$ cat src/rtl/if_fetch.sv
// if_fetch: instruction fetch stage with skid-buffered stall and branch redirect squash
module if_fetch #(
  parameter int unsigned            ADDR_WIDTH   = 14,
  parameter logic [ADDR_WIDTH-1:0]  RESET_VECTOR = '0,
  parameter logic [31:0]            NOP_WORD     = 32'h0000_0000
) (
  input  logic                  clock,
  input  logic                  reset,
  input  logic                  stall,
  input  logic                  branch_valid,
  input  logic [ADDR_WIDTH-1:0] branch_target,
  output logic                  imem_en,
  output logic [ADDR_WIDTH-1:0] imem_addr,
  input  logic [31:0]           imem_data,
  output logic [31:0]           instruction_out,
  output logic [ADDR_WIDTH-1:0] return_addr_out,
  output logic                  take_branch_addr_out
);
  typedef enum logic [1:0] {BOOT, RUN, HOLD} state_t;
  state_t                state;
  logic [ADDR_WIDTH-1:0] fetch_pc, pend_pc;
  logic                  data_valid, tgt_flag;
  logic [31:0]           skid;
  logic                  squash;
  // outputs follow the sync memory directly; squash covers reset, redirect and boot bubbles
  always_comb begin
    squash               = reset || branch_valid || state == BOOT;
    imem_en              = !reset && (branch_valid || !stall);
    imem_addr            = branch_valid ? branch_target : fetch_pc;
    instruction_out      = squash ? NOP_WORD : state == HOLD ? skid : data_valid ? imem_data : NOP_WORD;
    return_addr_out      = (reset || state == BOOT) ? '0 : pend_pc + ADDR_WIDTH'(1);
    take_branch_addr_out = squash ? 1'b0 : state == HOLD ? tgt_flag : tgt_flag && data_valid;
  end
  // pc sequencing and stall capture; redirect outranks stall, an issue moves to RUN
  always_ff @(posedge clock or posedge reset) begin
    if (reset) begin
      state      <= BOOT;
      fetch_pc   <= RESET_VECTOR;
      pend_pc    <= '0;
      data_valid <= 1'b0;
      skid       <= NOP_WORD;
      tgt_flag   <= 1'b0;
    end else if (branch_valid) begin
      state      <= RUN;
      pend_pc    <= branch_target;
      fetch_pc   <= branch_target + ADDR_WIDTH'(1);
      data_valid <= 1'b1;
      tgt_flag   <= 1'b1;
      skid       <= NOP_WORD;
    end else if (stall) begin
      if (state == RUN && data_valid) begin
        skid  <= imem_data;
        state <= HOLD;
      end else if (state == RUN) begin
        data_valid <= 1'b0;
      end
    end else begin
      state      <= RUN;
      pend_pc    <= fetch_pc;
      fetch_pc   <= fetch_pc + ADDR_WIDTH'(1);
      data_valid <= 1'b1;
      tgt_flag   <= 1'b0;
    end
  end
endmodule

$ cat config.mk
export PLATFORM = asap7
export DESIGN_NAME = if_fetch
export DESIGN_NICKNAME = d
export VERILOG_FILES = /design/src/rtl/if_fetch.sv
export SDC_FILE = /design/constraint.sdc
export NUM_CORES = 1
export LEC_CHECK = 0
export BUFFER_PORTS_ARGS = -buffer_cell BUFx4_ASAP7_75t_R
export CELL_PAD_IN_SITES_DETAIL_PLACEMENT = 0
export CELL_PAD_IN_SITES_GLOBAL_PLACEMENT = 1
export CORE_AREA = 1 1 12.8 13
export CORNER = TC
export CTS_BUF_LIST = BUFx4_ASAP7_75t_R
export DETAILED_ROUTE_END_ITERATION = 6
export DIE_AREA = 0 0 13.8 14
export PLACE_DENSITY = 0.84
export SYNTH_ARGS = -nofsm -noshare
export SYNTH_HDL_FRONTEND = slang
export SYNTH_SLANG_ARGS = --single-unit
$ cat constraint.sdc
# times in ps, capacitances in fF
create_clock -name clock -period 840 [get_ports clock]
set_input_delay 42 -clock clock [delete_from_list [all_inputs] [get_ports clock]]
set_output_delay 42 -clock clock [all_outputs]
set_load 5 [all_outputs]
# Word-level counts from Yosys, hierarchy flattened
# Index checks and enable logic that the tools add are counted.
[totals]
regBits = 64
wordCells = 52
out_inout_bits = 62
in_bits = 50
[op_classes]
addsub = 3
eq_ne = 6
muxes = 23
reduce_logical = 14
[op_table]
columns = ["op", "count"]
rows = [
  ["2-to-1 mux 32 bit", 6],
  ["2-to-1 mux 14 bit", 6],
  ["adder 14 x 1 -> 14 bit (second input constant)", 3],
  ["2-to-1 mux 1 bit", 8],
  ["2-to-1 mux 2 bit", 3],
  ["inequality test 3 x 1 -> 1 bit (second input constant)", 2],
  ["logical OR 1 bit", 4],
  ["AND reduction 2 bit", 2],
  ["nonzero test 2 bit", 2],
  ["logical AND 1 bit", 3],
  ["inequality test 3 bit (second input constant)", 1],
  ["equality test 2 x 1 -> 1 bit (second input constant)", 1],
  ["equality test 2 bit (second input constant)", 1],
  ["zero test 1 bit", 2],
  ["zero test 2 bit", 1],
  ["inequality test 2 x 1 -> 1 bit (second input constant)", 1],
]

# Logic depth before layout (Yosys ltp)
# Gate-level depths: netlist of the first run.
[logic_depth]
depth_word = 5
ltp_mapped = 8
ltp_nobuf = 5

# Least setup slack after synthesis of the first run
# No wires, ideal clock.
[synth_timing]
path_kind = "input to output"
start = "input reset"
end = "output instruction_out[10]"
arrival_time_ps = 403.7
setup_slack_ps = 394.3
path_buffers = 1
required_ps = 798.0
cell_stages = 5
path_cell_list = "INVx1 OA21x2 AND2x2 BUFx2 OA21x2"
[synth_between]
elab_chain_cells = 3
[synth_lines]
columns = ["element", "line", "source"]
rows = [
  ["start, declared", "8", "input logic reset,"],
  ["logical OR 1 bit (2 in series)", "27", "squash = reset || branch_valid || state == BOOT;"],
  ["2-to-1 mux 32 bit", "30", "instruction_out = squash ? NOP_WORD : state == HOLD ? skid : data_valid ? imem_data : NOP_WORD;"],
  ["end, declared", "15", "output logic [31:0] instruction_out,"],
]
# No other way between the ends.

# Final worst setup path of the first run
[layout_timing]
start = "register state[1]"
end = "output instruction_out[30]"
[layout_between]
elab_chain_cells = 3
elab_cells_between_ends = 5
classes_between = "eq/ne: 1; mux: 2; reduce/logical: 2"
[layout_lines]
columns = ["element", "line", "source"]
rows = [
  ["start, declared", "20", "state_t state;"],
  ["start signal, assigned", "37", "state <= BOOT;"],
  ["start signal, assigned", "44", "state <= RUN;"],
  ["start signal, assigned", "53", "state <= HOLD;"],
  ["equality test 2 bit or zero test 2 bit (tied branches)", "30, 27", ""],
  ["2-to-1 mux 32 bit or logical OR 1 bit (tied branches)", "30, 27", ""],
  ["2-to-1 mux 32 bit (*)", "30", ""],
]
# Every way passes the cells marked *; elsewhere a longest branch is shown, timed or not.

==> summary.md, run 1 <==
| Metric | Value |
|---|---|
| DR WL M4 | `119 microns` |
| Row count | `44` |
| Wl on M2 | `525 microns` |
| Reg2Reg Launch Point | `state[0]$_DFFE_PP0P_` |
| Post-synthesis register bit count | `64` |
| Setup TNS | `0 ps` |
| DP HPWL | `948 microns` |
| M3 WL | `632 microns` |
| Layout Cells excl Fill | `688` |
| Avg WL per Cell | `1.94 microns` |
| # clock sinks | `64` |
| Sequential fraction of the synthesis area | `39.9%` |
| Adder-cell area share of the yosys netlist | `0%` |
| Period utilisation layout | `63.7%` |
| Final wirelength | `1340 microns` |
| PortBufs | `111` |
| XOR/XNOR share of the synthesized area | `2.11%` |
| WS Path Type | `register to output port` |
| Share of layout cells above drive strength 1 | `35.5%` |
| Global route overflow | `0` |
| Worst EP required | `798 ps` |
| Run status | `finished clean` |
| Via count | `4780` |
| Total global-route track usage | `8.53%` |
| Tmin final | `535 ps` |
| Final clock skew | `3.74 ps` |
| Clock Latency Late Sink | `62 ps` |
| Mapped Cells | `452` |
| Pwr Density | `3010 mW/mm^2` |
| TritonCTS clock tree | `done` |
| Clock root cell | `BUFx4` |
| Layout net count | `645` |
| Max Slew Vio Count | `0` |
| PnR Total Power | `0.228 mW` |
| Max-slew headroom | `20.1%` |
| Ant. Diodes | `0` |
| Drt first pass iters | `4` |
| Hold depth | `2` |
| DP Cell Count | `672` |
| Maximum VDD drop | `0.000921 V` |
| Drt drc | `0` |
| 1st-iter DRT viols | `114` |
| Setup bufs post-CTS | `0` |
| Post-synthesis compound-gate area fraction | `24.5%` |
| Synthesized area per cell | `0.134 sq um` |
| Crit start category | `register` |
| Main combinational cell family by area after synthesis | `compound AO/OA/AOI/OAI gates` |
| RSZ-0062 raised after global routing | `false` |
| Synthesized cell area | `60.8 sq um` |
| Core Region | `140 sq um` |
| TritonCTS buffer count | `9` |
| Synth area leaders | `DFFASRHQNx1 40%, AND3x1 12%, OA21x2 8.7%` |
| Yosys warnings | `1` |
| Post-cts repair resize count | `0` |
| Synth unique cells | `34` |
| Vias in the first global route | `4377` |
| I/O pin cnt | `112` |
| Crit. End Element | `output port` |
| Max Cap Viol | `0` |
| Die X-Extent | `13.8 microns` |
| HP Start | `imem_data[1]` |
| Worst R2R Path Depth | `4` |
| Flop2flop setup slack | `440 ps` |
| Area share of and/or/nand/nor cells after synthesis | `24.5%` |
| Gp weighted congestion | `0.536` |
| Worst flop-to-flop path endpoint | `skid[5]$_DFFE_PP0P_` |
| Critical Path AT | `493 ps` |
| Leakage Power | `55.2 nW` |
| Antenna viol nets, final | `0` |
| Final Hold Viols | `0` |
| CTS Buffer Depth | `2` |
| Final Util | `54.1%` |
| Largest net degree at the start of global routing | `47` |
| Biggest area consumer among synthesized cells | `DFFASRHQNx1` |
| Max Used Layer | `M5` |
| H-tree depth | `3` |
| Initial Utilization | `43.5%` |
| Global-route wire length before repair | `2160 microns` |
| # setup viols final | `0` |
| Worst Tran Pin Value | `256 ps` |
| Area grow syn2layout | `24.4%` |
| Synth top area share | `39.9%` |
| Dominant synthesized flop cell | `DFFASRHQNx1` |
| DR vias/cell | `6.95` |
| FFs w/ async S/R, synth | `100%` |
| Hold Path Sink | `skid[1]$_DFFE_PP0P_` |
| Clock Pin Slew Worst Setup and Hold Paths | `22 ps` |
| Floorplan die area | `193 sq um` |
| CTS hold repair buffers | `0` |
| Crit Path Max Fanout | `36` |
| Die height | `14 microns` |
| Fmax | `1.87 GHz` |
| Worst Hold Class | `input port to register` |
-- worst max path at each step --
stage,endpoint,start,cells after the start
floorplan,instruction_out[10],reset,5
global route,instruction_out[30],state[1]$_DFFE_PP0P_,5
CTS,instruction_out[30],state[1]$_DFFE_PP0P_,5
finish,instruction_out[30],state[1]$_DFFE_PP0P_,5
detailed placement,instruction_out[30],state[1]$_DFFE_PP0P_,5
global placement,instruction_out[9],state[1]$_DFFE_PP0P_,5
-- cells in the final DEF, fill, tap and decap left out --
master | netlist | routed
AO32x1 | 2 | 2
NOR2x1 | 14 | 14
NAND3x1 | 4 | 4
BUFx4 | 0 | 121
AND4x1 | 4 | 4
OR3x1 | 7 | 7
AND2x2 | 10 | 10
OAI22x1 | 2 | 2
AND5x1 | 1 | 1
INVx2 | 2 | 6
BUFx3 | 8 | 1
AO31x2 | 4 | 4
INVx3 | 0 | 1
XNOR2x2 | 1 | 1
TIEHIx1 | 1 | 64
OAI21x1 | 7 | 7
AO22x1 | 32 | 32
AO21x2 | 1 | 1
OR5x1 | 1 | 1
OR4x1 | 6 | 6
OR2x2 | 5 | 5
AND3x1 | 81 | 81
AND2x4 | 1 | 1
OA21x2 | 52 | 52
AOI21x1 | 8 | 8
AOI22x1 | 1 | 1
INVx1 | 43 | 42
AOI221x1 | 3 | 3
NAND2x1 | 30 | 30
XOR2x2 | 7 | 7
OA211x2 | 1 | 1
INVx4 | 0 | 2
DFFASRHQNx1 | 64 | 64
AO21x1 | 14 | 14
-- registers in the layout (all words and copies together), names as in the netlist --
name	count
fetch_pc	14
skid	32
pend_pc	14
tgt_flag	1
state	2
data_valid	1
-- worst max-delay path, cell delays in order, from the launching register on --
cell and delay [ps]:
DFFASRHQNx1 65, INVx1 96, NAND2x1 163, AND3x1 44
OA21x2 22, BUFx4 29
-- Yosys cell counts, drive strengths merged (8+ instances only) --
cell type	number
AND3	81
NAND2	30
AO22	32
INV	45
AOI21	8
AO21	15
BUF	43
OA21	52
DFFASRHQN	64
NOR2	14
AND2	11
-- area by class of cell --
cell class / count / area (sq um)
multi-input combinational: 299 / 31.1
tap: 88 / 2.57
tie: 64 / 2.80
fill: 759 / 64.3
timing repair buffer: 112 / 11.4
clock buffer: 10 / 1.02
clock inverter: 6 / 0.423
sequential: 64 / 24.3
inverter: 45 / 2.01
-- stage by stage --
stage | cell area [sq um] | hold WS [ps] | setup WS (ps)
floorplan | 63.5 | 48.7 | 394
global placement | 74.2 | 55.5 | 380
detailed placement | 74.2 | 56.3 | 380
CTS | 75.6 | 4.80 | 310
global route | 75.6 | 2.43 | 285
finish | 75.6 | 6.52 | 305
-- routing by layer --
metal / track usage, % / vias to the layer above
M6: 0 / 0
M2: 20.1 / 2613
M4: 2.18 / 77
M5: 3.23 / 0
M7: 0 / -
M3: 16.4 / 303
M1: - / 1787
-- cell families after synthesis --
kind of cell | Yosys count
and+or+nand+nor | 164
other | 1
xor gates and xnor gates | 8
buffers and inverters | 88
DFF | 64
AOI/OAI and AO/OA | 127
-- power by group --
group          internal, mW  total [mW]  switching (mW)
logic                0.0387      0.0838          0.0451
registers            0.0777      0.0871         0.00943
clock network        0.0238      0.0567          0.0329
No activity file was read; power rests on OpenSTA's default activity.
==> run 2: changes to the inputs <==
--- a/config.mk
+++ b/config.mk
@@ -8,12 +8,12 @@
 export BUFFER_PORTS_ARGS = -buffer_cell BUFx4_ASAP7_75t_R
 export CELL_PAD_IN_SITES_DETAIL_PLACEMENT = 0
 export CELL_PAD_IN_SITES_GLOBAL_PLACEMENT = 1
-export CORE_AREA = 1 1 12.8 13
+export CORE_AREA = 1 1 12.9 13.1
 export CORNER = TC
 export CTS_BUF_LIST = BUFx4_ASAP7_75t_R
 export DETAILED_ROUTE_END_ITERATION = 6
-export DIE_AREA = 0 0 13.8 14
-export PLACE_DENSITY = 0.84
+export DIE_AREA = 0 0 13.9 14.1
+export PLACE_DENSITY = 0.82
 export SYNTH_ARGS = -nofsm -noshare
 export SYNTH_HDL_FRONTEND = slang
 export SYNTH_SLANG_ARGS = --single-unit
==> constraint.sdc (replaced) <==
# times in ps, capacitances in fF
create_clock -name clock -period 520 [get_ports clock]
set_input_delay 26 -clock clock [delete_from_list [all_inputs] [get_ports clock]]
set_output_delay 26 -clock clock [all_outputs]
set_load 5 [all_outputs]
==> summary.md, run 2 (synthesized netlist as in run 1, its figures left out) <==
| Metric | Value |
|---|---|
| Drt drc | `0` |
| Critical Path AT | `429 ps` |
| Leakage Power | `58.1 nW` |
| Run status | `finished clean` |
| # clock sinks | `64` |
| Crit. End Element | `output port` |
| Antenna viol nets, final | `0` |
| Max Slew Vio Count | `0` |
| Final wirelength | `1380 microns` |
| Crit start category | `register` |
| Buf/Inv on CP | `2` |
| Row count | `44` |
| Largest net degree at the start of global routing | `65` |
| Tmin final | `455 ps` |
| # setup viols final | `0` |
| Commonest non-fill, non-tap cells in the layout | `122 x BUFx4, 81 x AND3x1, 64 x DFFASRHQNx1, 64 x TIEHIx1, 52 x OA21x2` |
| Crit Path Max Fanout | `32` |
| DP HPWL | `965 microns` |
| RSZ-0062 raised after global routing | `false` |
| Setup bufs post-CTS | `0` |
| Global route overflow | `0` |
| Max reg flops | `32` |
| Top flop regs | `skid x32, fetch_pc x14, pend_pc x14` |
| Ant. Diodes | `0` |
| PortBufs | `111` |
| Max incr delay on CP | `138 ps` |
| TritonCTS clock tree | `done` |
| DP Cell Count | `676` |
| Clock Latency Late Sink | `62 ps` |
| Worst Tran Pin Value | `231 ps` |
| Drt first pass iters | `3` |
| Final Cell Area | `78.4 sq um` |
| Max-slew headroom | `27.9%` |
| Via count | `4870` |
| Share of layout cells above drive strength 1 | `39.2%` |
| Layout Cells excl Fill | `725` |
| Die height | `14.1 microns` |
| Vias in the first global route | `4603` |
| Area grow syn2layout | `29.1%` |
| Global-route wire length before repair | `2250 microns` |
| TritonCTS buffer count | `9` |
| Clock Pin Slew Worst Setup and Hold Paths | `23 ps` |
| Clock root cell | `BUFx4` |
| CTS Buffer Depth | `2` |
| Setup TNS | `0 ps` |
| Top reg by flops | `skid` |
| Die X-Extent | `13.9 microns` |
| Initial Utilization | `43.3%` |
| Final Hold Viols | `0` |
| Pwr Density | `4830 mW/mm^2` |
| Worst path slowest cell | `NAND2x1` |
| Avg WL per Cell | `1.90 microns` |
| Max Cap Viol | `0` |
| Most common cell after layout, fill and taps aside | `BUFx4` |
| Fmax | `2.20 GHz` |
| Final clock skew | `3.99 ps` |
| Period utilisation layout | `87.5%` |
| Worst Hold Class | `input port to register` |
| I/O pin cnt | `112` |
| Total global-route track usage | `8.80%` |
| Core Region | `140 sq um` |
| Maximum VDD drop | `0.00116 V` |
| Critical Path, Cell by Cell | `INVx1 > NAND2x1 > AND3x1 > OA21x2 > BUFx4` |
| WS Path Type | `register to output port` |
| Worst EP required | `494 ps` |
| Final Util | `55.8%` |
| Area of placed instances | `74.5 sq um` |
| DR vias/cell | `6.72` |
| Floorplan die area | `196 sq um` |
| Top Family by Delay on Critical Path | `simple AND/OR/NAND/NOR gates` |
| H-tree depth | `3` |
| 1st-iter DRT viols | `116` |
| Gp weighted congestion | `0.549` |
| Layout net count | `682` |
run 2: cell types whose count changed in the layout (fill, tap and decap cells not counted), sizes merged:
cell  previous run  this run
BUF            122       160
INV             51        50
run 2: path summary, 6_finish.rpt:
check | cells past startpoint | endpoint | startpoint | slack, ps
min reg2reg | 1 | data_valid$_DFFE_PP0P_ | data_valid$_DFFE_PP0P_ | 57
max | 5 | instruction_out[6] | state[1]$_DFFE_PP0P_ | 65
max reg2reg | 4 | skid[25]$_DFFE_PP0P_ | state[0]$_DFFE_PP0P_ | 211
min | 3 | skid[16]$_DFFE_PP0P_ | imem_data[16] | 6
min in group asynchronous | 3 | skid[25]$_DFFE_PP0P_ | reset | 32
max in group asynchronous | 3 | skid[5]$_DFFE_PP0P_ | reset | 439
run 2: tightest hold or removal path, delay by kind of cell:
kind	cells	cell delay [ps]
compound gates	1	19
buf+inv	2	39
run 2: final cells by class:
cell class	count	area, sq um
clock buffer	11	1.12
multi-input combinational	299	31.1
sequential	64	24.3
timing repair buffer	149	14.2
inverter	45	2.01
clock inverter	5	0.394
tap	88	2.57
tie	64	2.80
fill	793	62.1
run 2: what timing repair did:
action	CTS	global route
endpoints found under the hold margin	33	0
resized for setup	0	0
hold buffers	33	0
run 2: metrics by stage:
step           setup WS, ps  hold slack (ps)  total power, mW
2_1_floorplan           106             32.7            0.246
3_3_place_gp            142             56.4            0.279
3_5_place_dp            136             56.4            0.280
4_1_cts                64.2             3.97            0.382
5_1_grt                40.7            0.809            0.394
6_report               64.8             6.06            0.379
run 2: routing by layer:
layer	track usage, %	wire length, microns	vias to the layer above
M6	0	0	0
M5	3.13	54	0
M4	2.33	123	72
M3	16.6	647	285
M7	0	0	-
M1	-	-	1861
M2	21.1	549	2652
run 2: where the power goes:
part,internal [mW],switching (mW)
Combinational,0.0663,0.0761
Clock,0.0419,0.0555
Sequential,0.125,0.0132
Total,0.234,0.145
==> run 3: changes to the inputs <==
==> config.mk (replaced) <==
export PLATFORM = asap7
export DESIGN_NAME = if_fetch
export DESIGN_NICKNAME = d
export VERILOG_FILES = /design/src/rtl/if_fetch.sv
export SDC_FILE = /design/constraint.sdc
export NUM_CORES = 1
export LEC_CHECK = 0
export BUFFER_PORTS_ARGS = -buffer_cell BUFx2_ASAP7_75t_R
export CELL_PAD_IN_SITES_DETAIL_PLACEMENT = 0
export CELL_PAD_IN_SITES_GLOBAL_PLACEMENT = 1
export CORE_AREA = 1 1 14.3 14.5
export CORNER = TC
export CTS_BUF_LIST = BUFx4_ASAP7_75t_R
export DETAILED_ROUTE_END_ITERATION = 6
export DIE_AREA = 0 0 15.3 15.5
export PLACE_DENSITY = 0.69
export SYNTH_ARGS = -nofsm -noshare
export SYNTH_HDL_FRONTEND = slang
export SYNTH_SLANG_ARGS = --single-unit
==> summary.md, run 3 (synthesized netlist as in run 1, its figures left out) <==
| Metric | Value |
|---|---|
| M2 usage | `17.3%` |
| Max Slew Vio Count | `0` |
| Flop2flop setup slack | `173 ps` |
| Clock group share of total power | `24.8%` |
| Crit. End Element | `output port` |
| Share of layout cells above drive strength 1 | `42.0%` |
| Maximum VDD drop | `0.00116 V` |
| H-tree depth | `3` |
| Clock Latency Late Sink | `64 ps` |
| P_sw | `0.146 mW` |
| Die height | `15.5 microns` |
| Avg WL per Cell | `1.92 microns` |
| Global-route wire length before repair | `2320 microns` |
| Final Cell Area | `77.6 sq um` |
| Leakage Power | `53.1 nW` |
| Run status | `finished clean` |
| Clock Pin Slew Worst Setup and Hold Paths | `23 ps` |
| Final clock skew | `5.13 ps` |
| Critical Path AT | `424 ps` |
| Layout Cells excl Fill | `765` |
| PortBufs | `111` |
| Worst Tran Pin Value | `236 ps` |
| Flop pwr share | `38.2%` |
| TritonCTS buffer count | `9` |
| RSZ-0062 raised after global routing | `false` |
| Worst Hold Class | `input port to register` |
| GR Util M4 | `2.35%` |
| Top reg by flops | `skid` |
| Fill cell count | `923` |
| Pwr Density | `4710 mW/mm^2` |
| Layout net count | `713` |
| DP Cell Count | `686` |
| Area of placed instances | `71.6 sq um` |
| Global route overflow | `0` |
| DP HPWL | `984 microns` |
| Sw frac | `40.0%` |
| Via count | `5088` |
| 1st-iter DRT viols | `111` |
| Tmin final | `450 ps` |
| TritonCTS clock tree | `done` |
| Final Hold Viols | `0` |
| Busiest layer in global routing | `M2` |
| Max-slew headroom | `26.3%` |
| WS Path Type | `register to output port` |
| # setup viols final | `0` |
| PnR Total Power | `0.365 mW` |
| Area grow syn2layout | `27.7%` |
| Dpl ws | `140 ps` |
| Crit Path Max Fanout | `32` |
| Most common cell after layout, fill and taps aside | `BUFx2` |
| Row count | `49` |
| Clock root cell | `BUFx4` |
| Antenna viol nets, final | `0` |
| Initial Utilization | `34.7%` |
| Total global-route track usage | `7.57%` |
| Ant. Diodes | `0` |
| Max Cap Viol | `0` |
| Setup ws final | `70.1 ps` |
| Internal power | `0.219 mW` |
| Max reg flops | `32` |
| Drt drc | `0` |
| # clock sinks | `64` |
| Commonest non-fill, non-tap cells in the layout | `175 x BUFx2, 81 x AND3x1, 64 x DFFASRHQNx1, 64 x TIEHIx1, 52 x OA21x2` |
| Vias in the first global route | `4729` |
| Post-cts repair resize count | `0` |
| Crit start category | `register` |
| DR vias/cell | `6.65` |
| I/O pin cnt | `112` |
| CTS Buffer Depth | `2` |
| Largest net degree at the start of global routing | `65` |
| M3 usage | `14.6%` |
| Floorplan die area | `237 sq um` |
| Top flop regs | `skid x32, fetch_pc x14, pend_pc x14` |
| Worst EP required | `494 ps` |
| Gp weighted congestion | `0.542` |
| Core Region | `175 sq um` |
| Final wirelength | `1470 microns` |
| Drt first pass iters | `4` |
| Fmax | `2.22 GHz` |
| Setup TNS | `0 ps` |
| Period utilisation layout | `86.5%` |
| Gate power share | `37.0%` |
| Die X-Extent | `15.3 microns` |
run 3: cell types whose count changed in the layout (fill, tap and decap cells not counted):
cell,delta
INVx4,+3
INVx3,-1
BUFx4,-113
INVx2,+1
INVx5,-2
BUFx2,+142
run 3: area by class of cell:
cell class / count / area [sq um] / share of cell area, %
multi-input cells: 299 / 31.1 / 40.1
flip-flops and latches: 64 / 24.3 / 31.3
repair buffers: 180 / 13.2 / 17.0
well taps: 98 / 2.86 / 3.68
tie cells: 64 / 2.80 / 3.61
inverters: 45 / 2.01 / 2.59
clock buffers: 9 / 0.919 / 1.18
clock inverters: 6 / 0.437 / 0.564
run 3: worst max-delay path: stages, from the launching register on:
cell	delay, ps
DFFASRHQNx1	65
INVx1	55
NAND2x1	129
AND3x1	44
OA21x2	22
BUFx2	27
run 3: timing repair:
item / 4_1_cts / 5_1_grt
hold endpoints to repair: 33 / 1
setup endpoints to repair: 0 / 0
hold buffers: 63 / 1
setup buffers: 0 / 0
run 3: path summary, 6_finish.rpt:
check                                      endpoint  cells past startpoint              startpoint
setup / recovery                 instruction_out[4]                      5    state[1]$_DFFE_PP0P_
hold / removal                 skid[17]$_DFFE_PP0P_                      3           imem_data[17]
setup reg to reg               skid[10]$_DFFE_PP0P_                      3    state[0]$_DFFE_PP0P_
hold reg to reg              data_valid$_DFFE_PP0P_                      1  data_valid$_DFFE_PP0P_
max in group asynchronous      skid[27]$_DFFE_PP0P_                      3                   reset
min in group asynchronous  fetch_pc[11]$_DFFE_PP0P_                      3                   reset
run 3: layer usage:
layer / share of wire (%) / wire length, microns
M7: 0 / 0
M5: 4.3 / 63
M3: 48 / 701
M4: 8.6 / 126
M6: 0 / 0
M2: 39 / 576
run 3: power groups by stage:
stage / Combinational (mW) / Sequential (mW) / Clock [mW]
after CTS: 0.135 / 0.140 / 0.0926
after global placement: 0.126 / 0.143 / 0
after detailed placement: 0.127 / 0.143 / 0
after global routing: 0.141 / 0.141 / 0.0975
final: 0.135 / 0.140 / 0.0907
after floorplan: 0.106 / 0.140 / 0
run 3: through the flow:
stage / hold slack, ps / util [%]
finish: 3.61 / 44.3
global route: 0.0980 / 44.3
CTS: 0.0713 / 44.3
detailed placement: 51.6 / 40.9
global placement: 51.4 / 40.9
floorplan: 32.7 / -
